### src/rtl/shift_counter_pkg.sv
// Shared mode encodings and helpers for the shift_counter block.
package shift_counter_pkg;

  localparam logic [2:0] MODE_HOLD    = 3'd0;
  localparam logic [2:0] MODE_SHR     = 3'd1;
  localparam logic [2:0] MODE_SHL     = 3'd2;
  localparam logic [2:0] MODE_LOAD    = 3'd3;
  localparam logic [2:0] MODE_RING    = 3'd4;
  localparam logic [2:0] MODE_JOHNSON = 3'd5;
  localparam logic [2:0] MODE_CLEAR   = 3'd6;

  localparam int unsigned MAX_WIDTH = 64;

  // Only the low `width` bits are inspected, so zero padding above them adds no transitions.
  function automatic logic johnson_legal(input logic [MAX_WIDTH-1:0] data,
                                         input int unsigned width = MAX_WIDTH);
    int unsigned trans;
    trans = 0;
    for (int unsigned i = 0; i + 1 < MAX_WIDTH; i++) begin
      if ((i + 1 < width) && (data[i] != data[i+1])) trans++;
    end
    return (trans <= 1);
  endfunction

endpackage

### src/rtl/shift_period_ctr.sv
// Period counter for ring/Johnson sequences; pulses wrap for one cycle per completed period.
module shift_period_ctr #(
  parameter int unsigned WIDTH = 4,
  parameter int unsigned CW    = $clog2(2 * WIDTH)
) (
  input  logic clkIn,
  input  logic rst,
  input  logic step,
  input  logic is_johnson,
  input  logic clear,
  output logic wrap
);

  logic [CW-1:0] cnt_q, cnt_d;
  logic [CW-1:0] last_idx;
  logic          last_cm_q, last_cm_d;
  logic          wrap_q, wrap_d;

  always_comb begin
    cnt_d     = cnt_q;
    last_cm_d = last_cm_q;
    wrap_d    = 1'b0;
    last_idx  = is_johnson ? CW'(2 * WIDTH - 1) : CW'(WIDTH - 1);
    if (clear) begin
      cnt_d     = '0;
      last_cm_d = 1'b0;
    end else if (step) begin
      // A change of sequence type restarts the phase with this step as the first one.
      if (is_johnson != last_cm_q) begin
        cnt_d     = CW'(1);
        last_cm_d = is_johnson;
      end else if (cnt_q == last_idx) begin
        cnt_d  = '0;
        wrap_d = 1'b1;
      end else begin
        cnt_d = cnt_q + CW'(1);
      end
    end
  end

  always_ff @(posedge clkIn or posedge rst) begin
    if (rst) begin
      cnt_q     <= '0;
      last_cm_q <= 1'b0;
      wrap_q    <= 1'b0;
    end else begin
      cnt_q     <= cnt_d;
      last_cm_q <= last_cm_d;
      wrap_q    <= wrap_d;
    end
  end

  assign wrap = wrap_q;

endmodule

### src/rtl/shift_counter.sv
// Multi-mode shift register / ring / Johnson counter with period wrap flag.
// Define SHREG_SELFCORRECT_EN to recover illegal ring and Johnson states.
module shift_counter
  import shift_counter_pkg::*;
#(
  parameter int unsigned      WIDTH = 4,
  parameter logic [WIDTH-1:0] INIT  = '0,
  parameter int unsigned      CW    = $clog2(2 * WIDTH)
) (
  input  logic             clkIn,
  input  logic             rst,
  input  logic             en,
  input  logic [2:0]       mode,
  input  logic             din,
  input  logic [WIDTH-1:0] pin,
  output logic [WIDTH-1:0] data,
  output logic             dout,
  output logic             wrap
);

  logic [WIDTH-1:0] data_q, data_d;
  logic             dout_q, dout_d;
  logic             step, is_johnson, ctr_clear;
  logic             fix_ring, fix_john;

`ifdef SHREG_SELFCORRECT_EN
  assign fix_ring = (data_q == '0);
  assign fix_john = !johnson_legal(MAX_WIDTH'(data_q), WIDTH);
`else
  assign fix_ring = 1'b0;
  assign fix_john = 1'b0;
`endif

  always_comb begin
    data_d     = data_q;
    dout_d     = dout_q;
    step       = 1'b0;
    is_johnson = 1'b0;
    ctr_clear  = 1'b0;
    if (en) begin
      case (mode)
        MODE_SHR: begin
          data_d    = {din, data_q[WIDTH-1:1]};
          dout_d    = data_q[0];
          ctr_clear = 1'b1;
        end
        MODE_SHL: begin
          data_d    = {data_q[WIDTH-2:0], din};
          dout_d    = data_q[WIDTH-1];
          ctr_clear = 1'b1;
        end
        MODE_LOAD: begin
          data_d    = pin;
          ctr_clear = 1'b1;
        end
        MODE_RING: begin
          dout_d = data_q[0];
          if (fix_ring) begin
            data_d    = {1'b1, {(WIDTH - 1){1'b0}}};
            ctr_clear = 1'b1;
          end else begin
            data_d = {data_q[0], data_q[WIDTH-1:1]};
            step   = 1'b1;
          end
        end
        MODE_JOHNSON: begin
          dout_d     = data_q[0];
          is_johnson = 1'b1;
          if (fix_john) begin
            data_d    = '0;
            ctr_clear = 1'b1;
          end else begin
            data_d = {~data_q[0], data_q[WIDTH-1:1]};
            step   = 1'b1;
          end
        end
        MODE_CLEAR: begin
          data_d    = '0;
          dout_d    = 1'b0;
          ctr_clear = 1'b1;
        end
        default: ;
      endcase
    end
  end

  always_ff @(posedge clkIn or posedge rst) begin
    if (rst) begin
      data_q <= INIT;
      dout_q <= 1'b0;
    end else begin
      data_q <= data_d;
      dout_q <= dout_d;
    end
  end

  shift_period_ctr #(
    .WIDTH (WIDTH),
    .CW    (CW)
  ) u_period (
    .clkIn      (clkIn),
    .rst        (rst),
    .step       (step),
    .is_johnson (is_johnson),
    .clear      (ctr_clear),
    .wrap       (wrap)
  );

  assign data = data_q;
  assign dout = dout_q;

endmodule

### config.mk
export PLATFORM = asap7
export DESIGN_NAME = shift_counter
export DESIGN_NICKNAME = d
export VERILOG_FILES = /design/src/rtl/shift_counter_pkg.sv /design/src/rtl/shift_period_ctr.sv /design/src/rtl/shift_counter.sv
export SDC_FILE = /design/constraint.sdc
export NUM_CORES = 1
export LEC_CHECK = 0
export BUFFER_PORTS_ARGS = -buffer_cell BUFx2_ASAP7_75t_R
export CELL_PAD_IN_SITES_DETAIL_PLACEMENT = 0
export CELL_PAD_IN_SITES_GLOBAL_PLACEMENT = 1
export CORE_MARGIN = 2
export CORE_UTILIZATION = 30
export CORNER = BC
export CTS_CLUSTER_DIAMETER = 10
export CTS_CLUSTER_SIZE = 24
export DETAILED_ROUTE_END_ITERATION = 8
export PLACE_DENSITY_LB_ADDON = 0.05
export SLEW_MARGIN = 20
export SYNTH_ARGS = -nofsm -noshare
export SYNTH_HDL_FRONTEND = slang
export SYNTH_SLANG_ARGS = --single-unit
### constraint.sdc
# times in ps, capacitances in fF
create_clock -name clkIn -period 200 [get_ports clkIn]
set_input_delay 40 -clock clkIn [delete_from_list [all_inputs] [get_ports clkIn]]
set_output_delay 40 -clock clkIn [all_outputs]
set_load 1 [all_outputs]
==> results of run 1 <==
-- worst min path at each step --
stage                                     to
after global routing                 data[0]
after global placement    u_period.last_cm_q
after CTS                  u_period.cnt_q[2]
after detailed placement  u_period.last_cm_q
final                      u_period.cnt_q[2]
after floorplan                      data[0]
-- state kept, by name, summed over array words and instances, names as in the netlist --
signal,count
u_period.last_cm_q,1
u_period.cnt_q,3
dout,1
data,4
u_period.wrap,1
-- cell type report --
type                       instances  area (sq um)
timing repair buffer              17          1.25
tie                               10         0.437
inverter                          15         0.656
clock buffer                       3         0.219
tap                               42          1.22
sequential                        10          3.79
multi-input combinational         57          6.17
fill                             191          20.2
-- placed cells by master (no fill, tap or decap), types with 2 or more instances in the layout --
cell type,count
TIEHIx1_ASAP7_75t_R,10
OA211x2_ASAP7_75t_R,9
OA21x2_ASAP7_75t_R,7
INVx1_ASAP7_75t_R,15
NAND2x1_ASAP7_75t_R,9
AO21x1_ASAP7_75t_R,7
OR3x1_ASAP7_75t_R,2
OAI21x1_ASAP7_75t_R,2
AOI21x1_ASAP7_75t_R,4
NOR2x1_ASAP7_75t_R,4
DFFASRHQNx1_ASAP7_75t_R,10
BUFx2_ASAP7_75t_R,19
AND3x1_ASAP7_75t_R,3
-- power groups by stage --
| stage | clock network, uW | logic (uW) | registers, uW |
|---|---|---|---|
| final | 43.0 | 86.7 | 96.4 |
| after CTS | 43.8 | 87.8 | 96.8 |
| after detailed placement | 0 | 87.7 | 98.1 |
| after global routing | 46.6 | 91.9 | 97.9 |
| after floorplan | 0 | 70.1 | 94.3 |
| after global placement | 0 | 87.5 | 98.5 |
-- worst reg2reg max path: stages, from the launching register on --
cell and delay (ps):
DFFASRHQNx1_ASAP7_75t_R 54, INVx1_ASAP7_75t_R 18, OA211x2_ASAP7_75t_R 22, OR3x1_ASAP7_75t_R 14, AND3x2_ASAP7_75t_R 21
-- per-layer routing --
layer / track usage [%] / vias up
M7: 0 / -
M6: 0 / 0
M5: 1.65 / 0
M4: 1.17 / 10
M3: 5.23 / 35
M2: 6.43 / 441
M1: - / 337
-- kinds of logic (layout without fill, tap and decap cells) --
group	count (synthesis)	in the layout	share of synthesized area [%]
AO/OA/AOI/OAI	31	31	30.4
XOR/XNOR	1	1	1.45
buffers and inverters	19	35	9.62
flip-flops	10	10	34.3
other	1	10	0.395
AND/OR/NAND/NOR	25	25	23.8
-- stage by stage --
step | util [%] | setup WS, ps
floorplan | - | 45.3
global placement | 39.8 | 26.6
detailed placement | 39.8 | 26.9
CTS | 40.5 | 45.2
global route | 40.5 | 39.0
finish | 40.5 | 46.2
==> flow_results.xml, run 1 <==
<?xml version="1.0" encoding="UTF-8"?>
<metrics>
  <group name="cts">
    <metric name="ctsLongestPathBuffers" unit="">2</metric>
    <metric name="cts_hold_repair.buffers" unit="">0</metric>
    <metric name="postCtsResizedCells" unit="">0</metric>
    <metric name="cts_inserted_buffers" unit="">3</metric>
    <metric name="clock-sinks" unit="">10</metric>
    <metric name="clkSlewWorstSetupHoldPaths" unit="ps">13</metric>
    <metric name="clock_tree_from_tritoncts" unit="">built</metric>
    <metric name="post-cts-setup-buffers" unit="">0</metric>
    <metric name="ctsRootBufferMaster" unit="">BUFx2_ASAP7_75t_R</metric>
    <metric name="clk-insertion-delay-late" unit="ps">28</metric>
    <metric name="number_of_h_tree_levels" unit="">1</metric>
  </group>
  <group name="synth">
    <metric name="synth_commonest_cells" unit="">INVx1_ASAP7_75t_R (15), DFFASRHQNx1_ASAP7_75t_R (10), NAND2x1_ASAP7_75t_R (9), OA211x2_ASAP7_75t_R (9)</metric>
    <metric name="synth_most_common_cell" unit="">INVx1_ASAP7_75t_R</metric>
    <metric name="synth_warnings" unit="">1</metric>
    <metric name="synthTopCellsByArea" unit="">DFFASRHQNx1_ASAP7_75t_R (34%), OA211x2_ASAP7_75t_R (9.5%), NAND2x1_ASAP7_75t_R (7.1%), OA21x2_ASAP7_75t_R (6.5%), INVx1_ASAP7_75t_R (5.9%)</metric>
    <metric name="ys_dominant_reg_cell" unit="">DFFASRHQNx1_ASAP7_75t_R</metric>
    <metric name="syn_avg_cell_area" unit="sq um">0.127</metric>
    <metric name="ys_seq_elements" unit="">10</metric>
    <metric name="synth_cell_types" unit="">25</metric>
    <metric name="synth_async_sr_flop_share" unit="%">100</metric>
    <metric name="synth_top_area_share" unit="%">34.3</metric>
    <metric name="yosysSeqAreaShare" unit="%">34.3</metric>
    <metric name="synth_top_area_cell" unit="">DFFASRHQNx1_ASAP7_75t_R</metric>
    <metric name="post_synth_instance_area" unit="sq um">11.1</metric>
    <metric name="syn-instance-count" unit="">87</metric>
  </group>
  <group name="die">
    <metric name="floorplan.die_area" unit="sq um">101</metric>
    <metric name="io-pin-count" unit="">17</metric>
    <metric name="design.core.area" unit="sq um">34.0</metric>
    <metric name="chipHeight" unit="um">10.1</metric>
    <metric name="rows" unit="">21</metric>
    <metric name="initial_utilization" unit="%">32.6</metric>
    <metric name="die_width" unit="um">10.1</metric>
  </group>
  <group name="placement">
    <metric name="detailed_place.area" unit="sq um">13.5</metric>
    <metric name="dp_hpwl" unit="um">194</metric>
    <metric name="buffer_ports.inserted" unit="">16</metric>
    <metric name="dpl.cell_count" unit="">151</metric>
    <metric name="globalplace.congestion" unit="">0.486</metric>
  </group>
  <group name="route">
    <metric name="detail-route-antenna-nets" unit="">0</metric>
    <metric name="vias" unit="">823</metric>
    <metric name="m3_length" unit="um">97</metric>
    <metric name="finalWirelength" unit="um">224</metric>
    <metric name="via_per_inst" unit="">5.34</metric>
    <metric name="wl_m2" unit="um">99</metric>
    <metric name="wire_per_inst" unit="um">1.45</metric>
    <metric name="routed.top_layer" unit="">M5</metric>
    <metric name="route.m4.wl" unit="um">17</metric>
    <metric name="remaining_design_rule_violation_count" unit="">0</metric>
    <metric name="dr.pass1.iters" unit="">4</metric>
    <metric name="drtIter0Drc" unit="">15</metric>
  </group>
  <group name="setup_path">
    <metric name="worst_r2r_endpoint" unit="">u_period.cnt_q[1]</metric>
    <metric name="critPathSlowestCell" unit="">DFFASRHQNx1_ASAP7_75t_R</metric>
    <metric name="setup.worst_path.end" unit="">data[0]</metric>
    <metric name="cp_data_arrival_time" unit="ps">114</metric>
    <metric name="cp_num_cells" unit="">2</metric>
    <metric name="max_stage_delay" unit="ps">55</metric>
    <metric name="category_of_the_worst_setup_path_capture_point" unit="">output port</metric>
    <metric name="reg2regPathDepth" unit="">4</metric>
    <metric name="cp-startpoint" unit="">data[0]</metric>
    <metric name="top_delay_family_on_crit_path" unit="">flip-flops</metric>
    <metric name="worstSetupPathType" unit="">reg -&gt; out</metric>
    <metric name="cp_data_required_time" unit="ps">160</metric>
    <metric name="kind_of_launch_point_of_the_worst_setup_path" unit="">register</metric>
    <metric name="ff2ff_setup_slack" unit="ps">58</metric>
    <metric name="critical_path.reg2reg.startpoint" unit="">u_period.last_cm_q</metric>
    <metric name="crit_path_max_fo" unit="">4</metric>
    <metric name="timing.critical_path.cells" unit="">INVx1 &gt; BUFx2</metric>
    <metric name="crit_buf_inv" unit="">2</metric>
  </group>
  <group name="power">
    <metric name="power.internal" unit="uW">144</metric>
    <metric name="power_frac_comb" unit="%">38.3</metric>
    <metric name="clock_power_share" unit="%">19.0</metric>
    <metric name="sequentialPowerShare" unit="%">42.6</metric>
    <metric name="switchingPower" unit="uW">82.4</metric>
    <metric name="power.total" unit="uW">226</metric>
    <metric name="sw_frac_of_total" unit="%">36.5</metric>
    <metric name="ir_drop" unit="V">0.00285</metric>
    <metric name="leakage" unit="uW">0.00634</metric>
    <metric name="power_density" unit="nW/um^2">16400</metric>
  </group>
  <group name="outcome">
    <metric name="status" unit="">finished clean</metric>
  </group>
  <group name="layout">
    <metric name="final-instance-count-excl-fill" unit="">154</metric>
    <metric name="finish.instance_area" unit="sq um">13.7</metric>
    <metric name="layout-area-overhead-vs-synth" unit="%">24.2</metric>
    <metric name="antenna-diode-count" unit="">0</metric>
    <metric name="nNetsFinal" unit="">125</metric>
    <metric name="final_layout_size_suffix_gt1_share" unit="%">36.6</metric>
  </group>
  <group name="timing">
    <metric name="max_slew_margin" unit="%">81.7</metric>
    <metric name="timing.fmax" unit="MHz">6500</metric>
    <metric name="setup_tns" unit="ps">0</metric>
    <metric name="worst_pin_slew" unit="ps">58.5</metric>
    <metric name="post-route-period-util" unit="%">76.9</metric>
    <metric name="report.final.slew_viol_count" unit="">0</metric>
    <metric name="finalHoldViolCount" unit="">0</metric>
    <metric name="holdWs" unit="ps">22.7</metric>
    <metric name="clock-skew-final" unit="ps">1.78</metric>
    <metric name="min_period" unit="ps">154</metric>
    <metric name="unrepaired_setup_endpoints_after_global_routing" unit="">no</metric>
    <metric name="setup-violations-final" unit="">0</metric>
  </group>
  <group name="global_routing">
    <metric name="via_count_of_the_first_global_routing_pass" unit="">792</metric>
    <metric name="grt_first_pass_wirelength" unit="um">380</metric>
    <metric name="maximum_number_of_pins_on_one_net_before_global_route_repair" unit="">14</metric>
    <metric name="globalRouteOverflowTotal" unit="">0</metric>
    <metric name="groute.usage.overall" unit="%">2.94</metric>
  </group>
  <group name="run">
    <metric name="drv.max_cap_violation_count" unit="">0</metric>
  </group>
  <group name="min_path">
    <metric name="timing.hold.worst.class" unit="">in -&gt; async</metric>
  </group>
</metrics>
Power figures use the tool's default switching activity.
==> run 2, diff against run 1 <==
ABC_AREA = 1   (was not set)
clock period = 160 ps   (was 200 ps; I/O delays follow)
==> flow_results.xml, run 2 <==
<?xml version="1.0" encoding="UTF-8"?>
<metrics>
  <group name="setup_path">
    <metric name="reg2regPathDepth" unit="">6</metric>
    <metric name="top_delay_family_on_crit_path" unit="">flip-flops</metric>
    <metric name="kind_of_launch_point_of_the_worst_setup_path" unit="">register</metric>
    <metric name="timing.critical_path.cells" unit="">INVx1 &gt; BUFx2</metric>
    <metric name="cp_data_arrival_time" unit="ps">120</metric>
    <metric name="crit_path_max_fo" unit="">4</metric>
    <metric name="ff2ff_setup_slack" unit="ps">27</metric>
    <metric name="cp_data_required_time" unit="ps">128</metric>
    <metric name="critical_path.reg2reg.startpoint" unit="">u_period.cnt_q[0]</metric>
    <metric name="crit_buf_inv" unit="">2</metric>
    <metric name="worst_r2r_endpoint" unit="">u_period.cnt_q[2]</metric>
    <metric name="critPathSlowestCell" unit="">DFFASRHQNx1_ASAP7_75t_R</metric>
    <metric name="worstSetupPathType" unit="">reg -&gt; out</metric>
    <metric name="category_of_the_worst_setup_path_capture_point" unit="">output port</metric>
    <metric name="max_stage_delay" unit="ps">57</metric>
  </group>
  <group name="die">
    <metric name="chipHeight" unit="um">10.1</metric>
    <metric name="design.core.area" unit="sq um">35.9</metric>
    <metric name="initial_utilization" unit="%">31.2</metric>
    <metric name="floorplan.die_area" unit="sq um">102</metric>
    <metric name="rows" unit="">22</metric>
    <metric name="die_width" unit="um">10.1</metric>
    <metric name="io-pin-count" unit="">17</metric>
  </group>
  <group name="layout">
    <metric name="layout-area-overhead-vs-synth" unit="%">32.3</metric>
    <metric name="layout.cells.most_common_list" unit="">BUFx2_ASAP7_75t_R (19), INVx1_ASAP7_75t_R (13), NAND2x1_ASAP7_75t_R (13), NOR2x1_ASAP7_75t_R (12)</metric>
    <metric name="largest_reg_flops" unit="">4</metric>
    <metric name="layout.core_utilization" unit="%">41.2</metric>
    <metric name="nNetsFinal" unit="">134</metric>
    <metric name="most_common_library_cell_in_the_layout_ignoring_fill_and_taps" unit="">BUFx2_ASAP7_75t_R</metric>
    <metric name="final_layout_size_suffix_gt1_share" unit="%">35.5</metric>
    <metric name="antenna-diode-count" unit="">0</metric>
  </group>
  <group name="route">
    <metric name="vias" unit="">786</metric>
    <metric name="finalWirelength" unit="um">218</metric>
    <metric name="dr.pass1.iters" unit="">2</metric>
    <metric name="wire_per_inst" unit="um">1.32</metric>
    <metric name="via_per_inst" unit="">4.76</metric>
    <metric name="detail-route-antenna-nets" unit="">0</metric>
    <metric name="remaining_design_rule_violation_count" unit="">0</metric>
    <metric name="drtIter0Drc" unit="">10</metric>
  </group>
  <group name="synth">
    <metric name="yosysSeqAreaShare" unit="%">33.9</metric>
    <metric name="synth_commonest_cells" unit="">INVx1_ASAP7_75t_R (13), NAND2x1_ASAP7_75t_R (13), NOR2x1_ASAP7_75t_R (12), DFFASRHQNx1_ASAP7_75t_R (10), OAI21x1_ASAP7_75t_R (5)</metric>
    <metric name="synth_cell_types" unit="">23</metric>
    <metric name="syn-instance-count" unit="">86</metric>
    <metric name="ys_dominant_reg_cell" unit="">DFFASRHQNx1_ASAP7_75t_R</metric>
    <metric name="syn_avg_cell_area" unit="sq um">0.130</metric>
    <metric name="synth_async_sr_flop_share" unit="%">100</metric>
    <metric name="synth_warnings" unit="">1</metric>
    <metric name="synthTopCellsByArea" unit="">DFFASRHQNx1_ASAP7_75t_R (34%), NAND2x1_ASAP7_75t_R (10%), NOR2x1_ASAP7_75t_R (9.4%), AOI211x1_ASAP7_75t_R (6.3%), OAI21x1_ASAP7_75t_R (5.2%)</metric>
    <metric name="synth_top_area_cell" unit="">DFFASRHQNx1_ASAP7_75t_R</metric>
    <metric name="ys_seq_elements" unit="">10</metric>
    <metric name="synth_top_area_share" unit="%">33.9</metric>
    <metric name="post_synth_instance_area" unit="sq um">11.2</metric>
  </group>
  <group name="power">
    <metric name="power.total" unit="uW">329</metric>
    <metric name="power_density" unit="nW/um^2">22200</metric>
    <metric name="leakage" unit="uW">0.00707</metric>
    <metric name="ir_drop" unit="V">0.00369</metric>
  </group>
  <group name="global_routing">
    <metric name="globalRouteOverflowTotal" unit="">0</metric>
    <metric name="via_count_of_the_first_global_routing_pass" unit="">774</metric>
    <metric name="groute.usage.overall" unit="%">2.83</metric>
    <metric name="maximum_number_of_pins_on_one_net_before_global_route_repair" unit="">11</metric>
    <metric name="grt_first_pass_wirelength" unit="um">361</metric>
  </group>
  <group name="cts">
    <metric name="clk-insertion-delay-late" unit="ps">29</metric>
    <metric name="ctsRootBufferMaster" unit="">BUFx2_ASAP7_75t_R</metric>
    <metric name="cts_inserted_buffers" unit="">3</metric>
    <metric name="clock-sinks" unit="">10</metric>
    <metric name="number_of_h_tree_levels" unit="">1</metric>
    <metric name="clkSlewWorstSetupHoldPaths" unit="ps">13</metric>
    <metric name="cts_hold_repair.buffers" unit="">0</metric>
    <metric name="ctsLongestPathBuffers" unit="">2</metric>
    <metric name="post-cts-setup-buffers" unit="">0</metric>
    <metric name="clock_tree_from_tritoncts" unit="">built</metric>
    <metric name="postCtsResizedCells" unit="">0</metric>
  </group>
  <group name="timing">
    <metric name="clock-skew-final" unit="ps">1.50</metric>
    <metric name="min_period" unit="ps">152</metric>
    <metric name="finalHoldViolCount" unit="">0</metric>
    <metric name="timing.fmax" unit="MHz">6570</metric>
    <metric name="setup_tns" unit="ps">0</metric>
    <metric name="worst_pin_slew" unit="ps">63.5</metric>
    <metric name="unrepaired_setup_endpoints_after_global_routing" unit="">no</metric>
    <metric name="report.final.slew_viol_count" unit="">0</metric>
    <metric name="post-route-period-util" unit="%">95.1</metric>
    <metric name="worst_setup_margin" unit="ps">7.80</metric>
    <metric name="max_slew_margin" unit="%">80.2</metric>
    <metric name="setup-violations-final" unit="">0</metric>
  </group>
  <group name="placement">
    <metric name="dpl_worst_slack" unit="ps">6.71</metric>
    <metric name="buffer_ports.inserted" unit="">16</metric>
    <metric name="globalplace.congestion" unit="">0.481</metric>
    <metric name="dp_hpwl" unit="um">192</metric>
  </group>
  <group name="outcome">
    <metric name="status" unit="">finished clean</metric>
  </group>
  <group name="min_path">
    <metric name="timing.hold.worst.class" unit="">in -&gt; async</metric>
  </group>
  <group name="run">
    <metric name="drv.max_cap_violation_count" unit="">0</metric>
  </group>
</metrics>
run 2: cells by family (layout without fill, tap and decap cells):
| kind of cell | count (synthesis) | count (layout) | synth area share (%) |
|---|---|---|---|
| AO/OA/AOI/OAI | 22 | 22 | 24.1 |
| XOR/XNOR | 3 | 3 | 4.30 |
| buffers and inverters | 18 | 44 | 8.98 |
| flip-flops | 10 | 10 | 33.9 |
| other | 1 | 10 | 0.391 |
| AND/OR/NAND/NOR | 32 | 32 | 28.4 |
run 2: power breakdown:
group	internal, uW	total (uW)	switching (uW)
logic	68.2	143	74.9
registers	106	131	24.3
clock network	25.2	55.0	29.8
total	200	329	129
run 2: area by class of cell:
type                            count  area [sq um]
Inverter                           17         0.860
Sequential cell                    10          3.79
Tap cell                           44          1.28
Multi-Input combinational cell     57          6.36
Fill cell                         209          21.1
Timing Repair Buffer               24          1.87
Tie cell                           10         0.437
Clock buffer                        3         0.219
run 2: routing by layer:
metal  wire [um]  track usage (%)
M5            13             1.04
M4            18             1.81
M2            92             6.37
M3            93             4.75
M6             0                0
M7             0                0
run 2: per-stage QoR:
step / hold WS (ps) / instances / area [sq um]
floorplan: 30.1 / 95 / 11.6
global placement: 46.8 / 162 / 14.6
global route: 16.3 / 165 / 14.8
detailed placement: 46.6 / 162 / 14.6
CTS: 15.4 / 165 / 14.8
finish: 15.4 / 165 / 14.8
run 2: how the worst max path moves through the flow:
stage	start	to	slack, ps	cells past startpoint
2_1_floorplan	mode[0]	u_period.cnt_q[2]	27	8
3_3_place_gp	mode[2]	dout	7	7
3_5_place_dp	mode[0]	u_period.cnt_q[1]	7	8
4_1_cts	data[0]	data[0]	6	2
5_1_grt	data[0]	data[0]	3	2
6_report	data[0]	data[0]	8	2
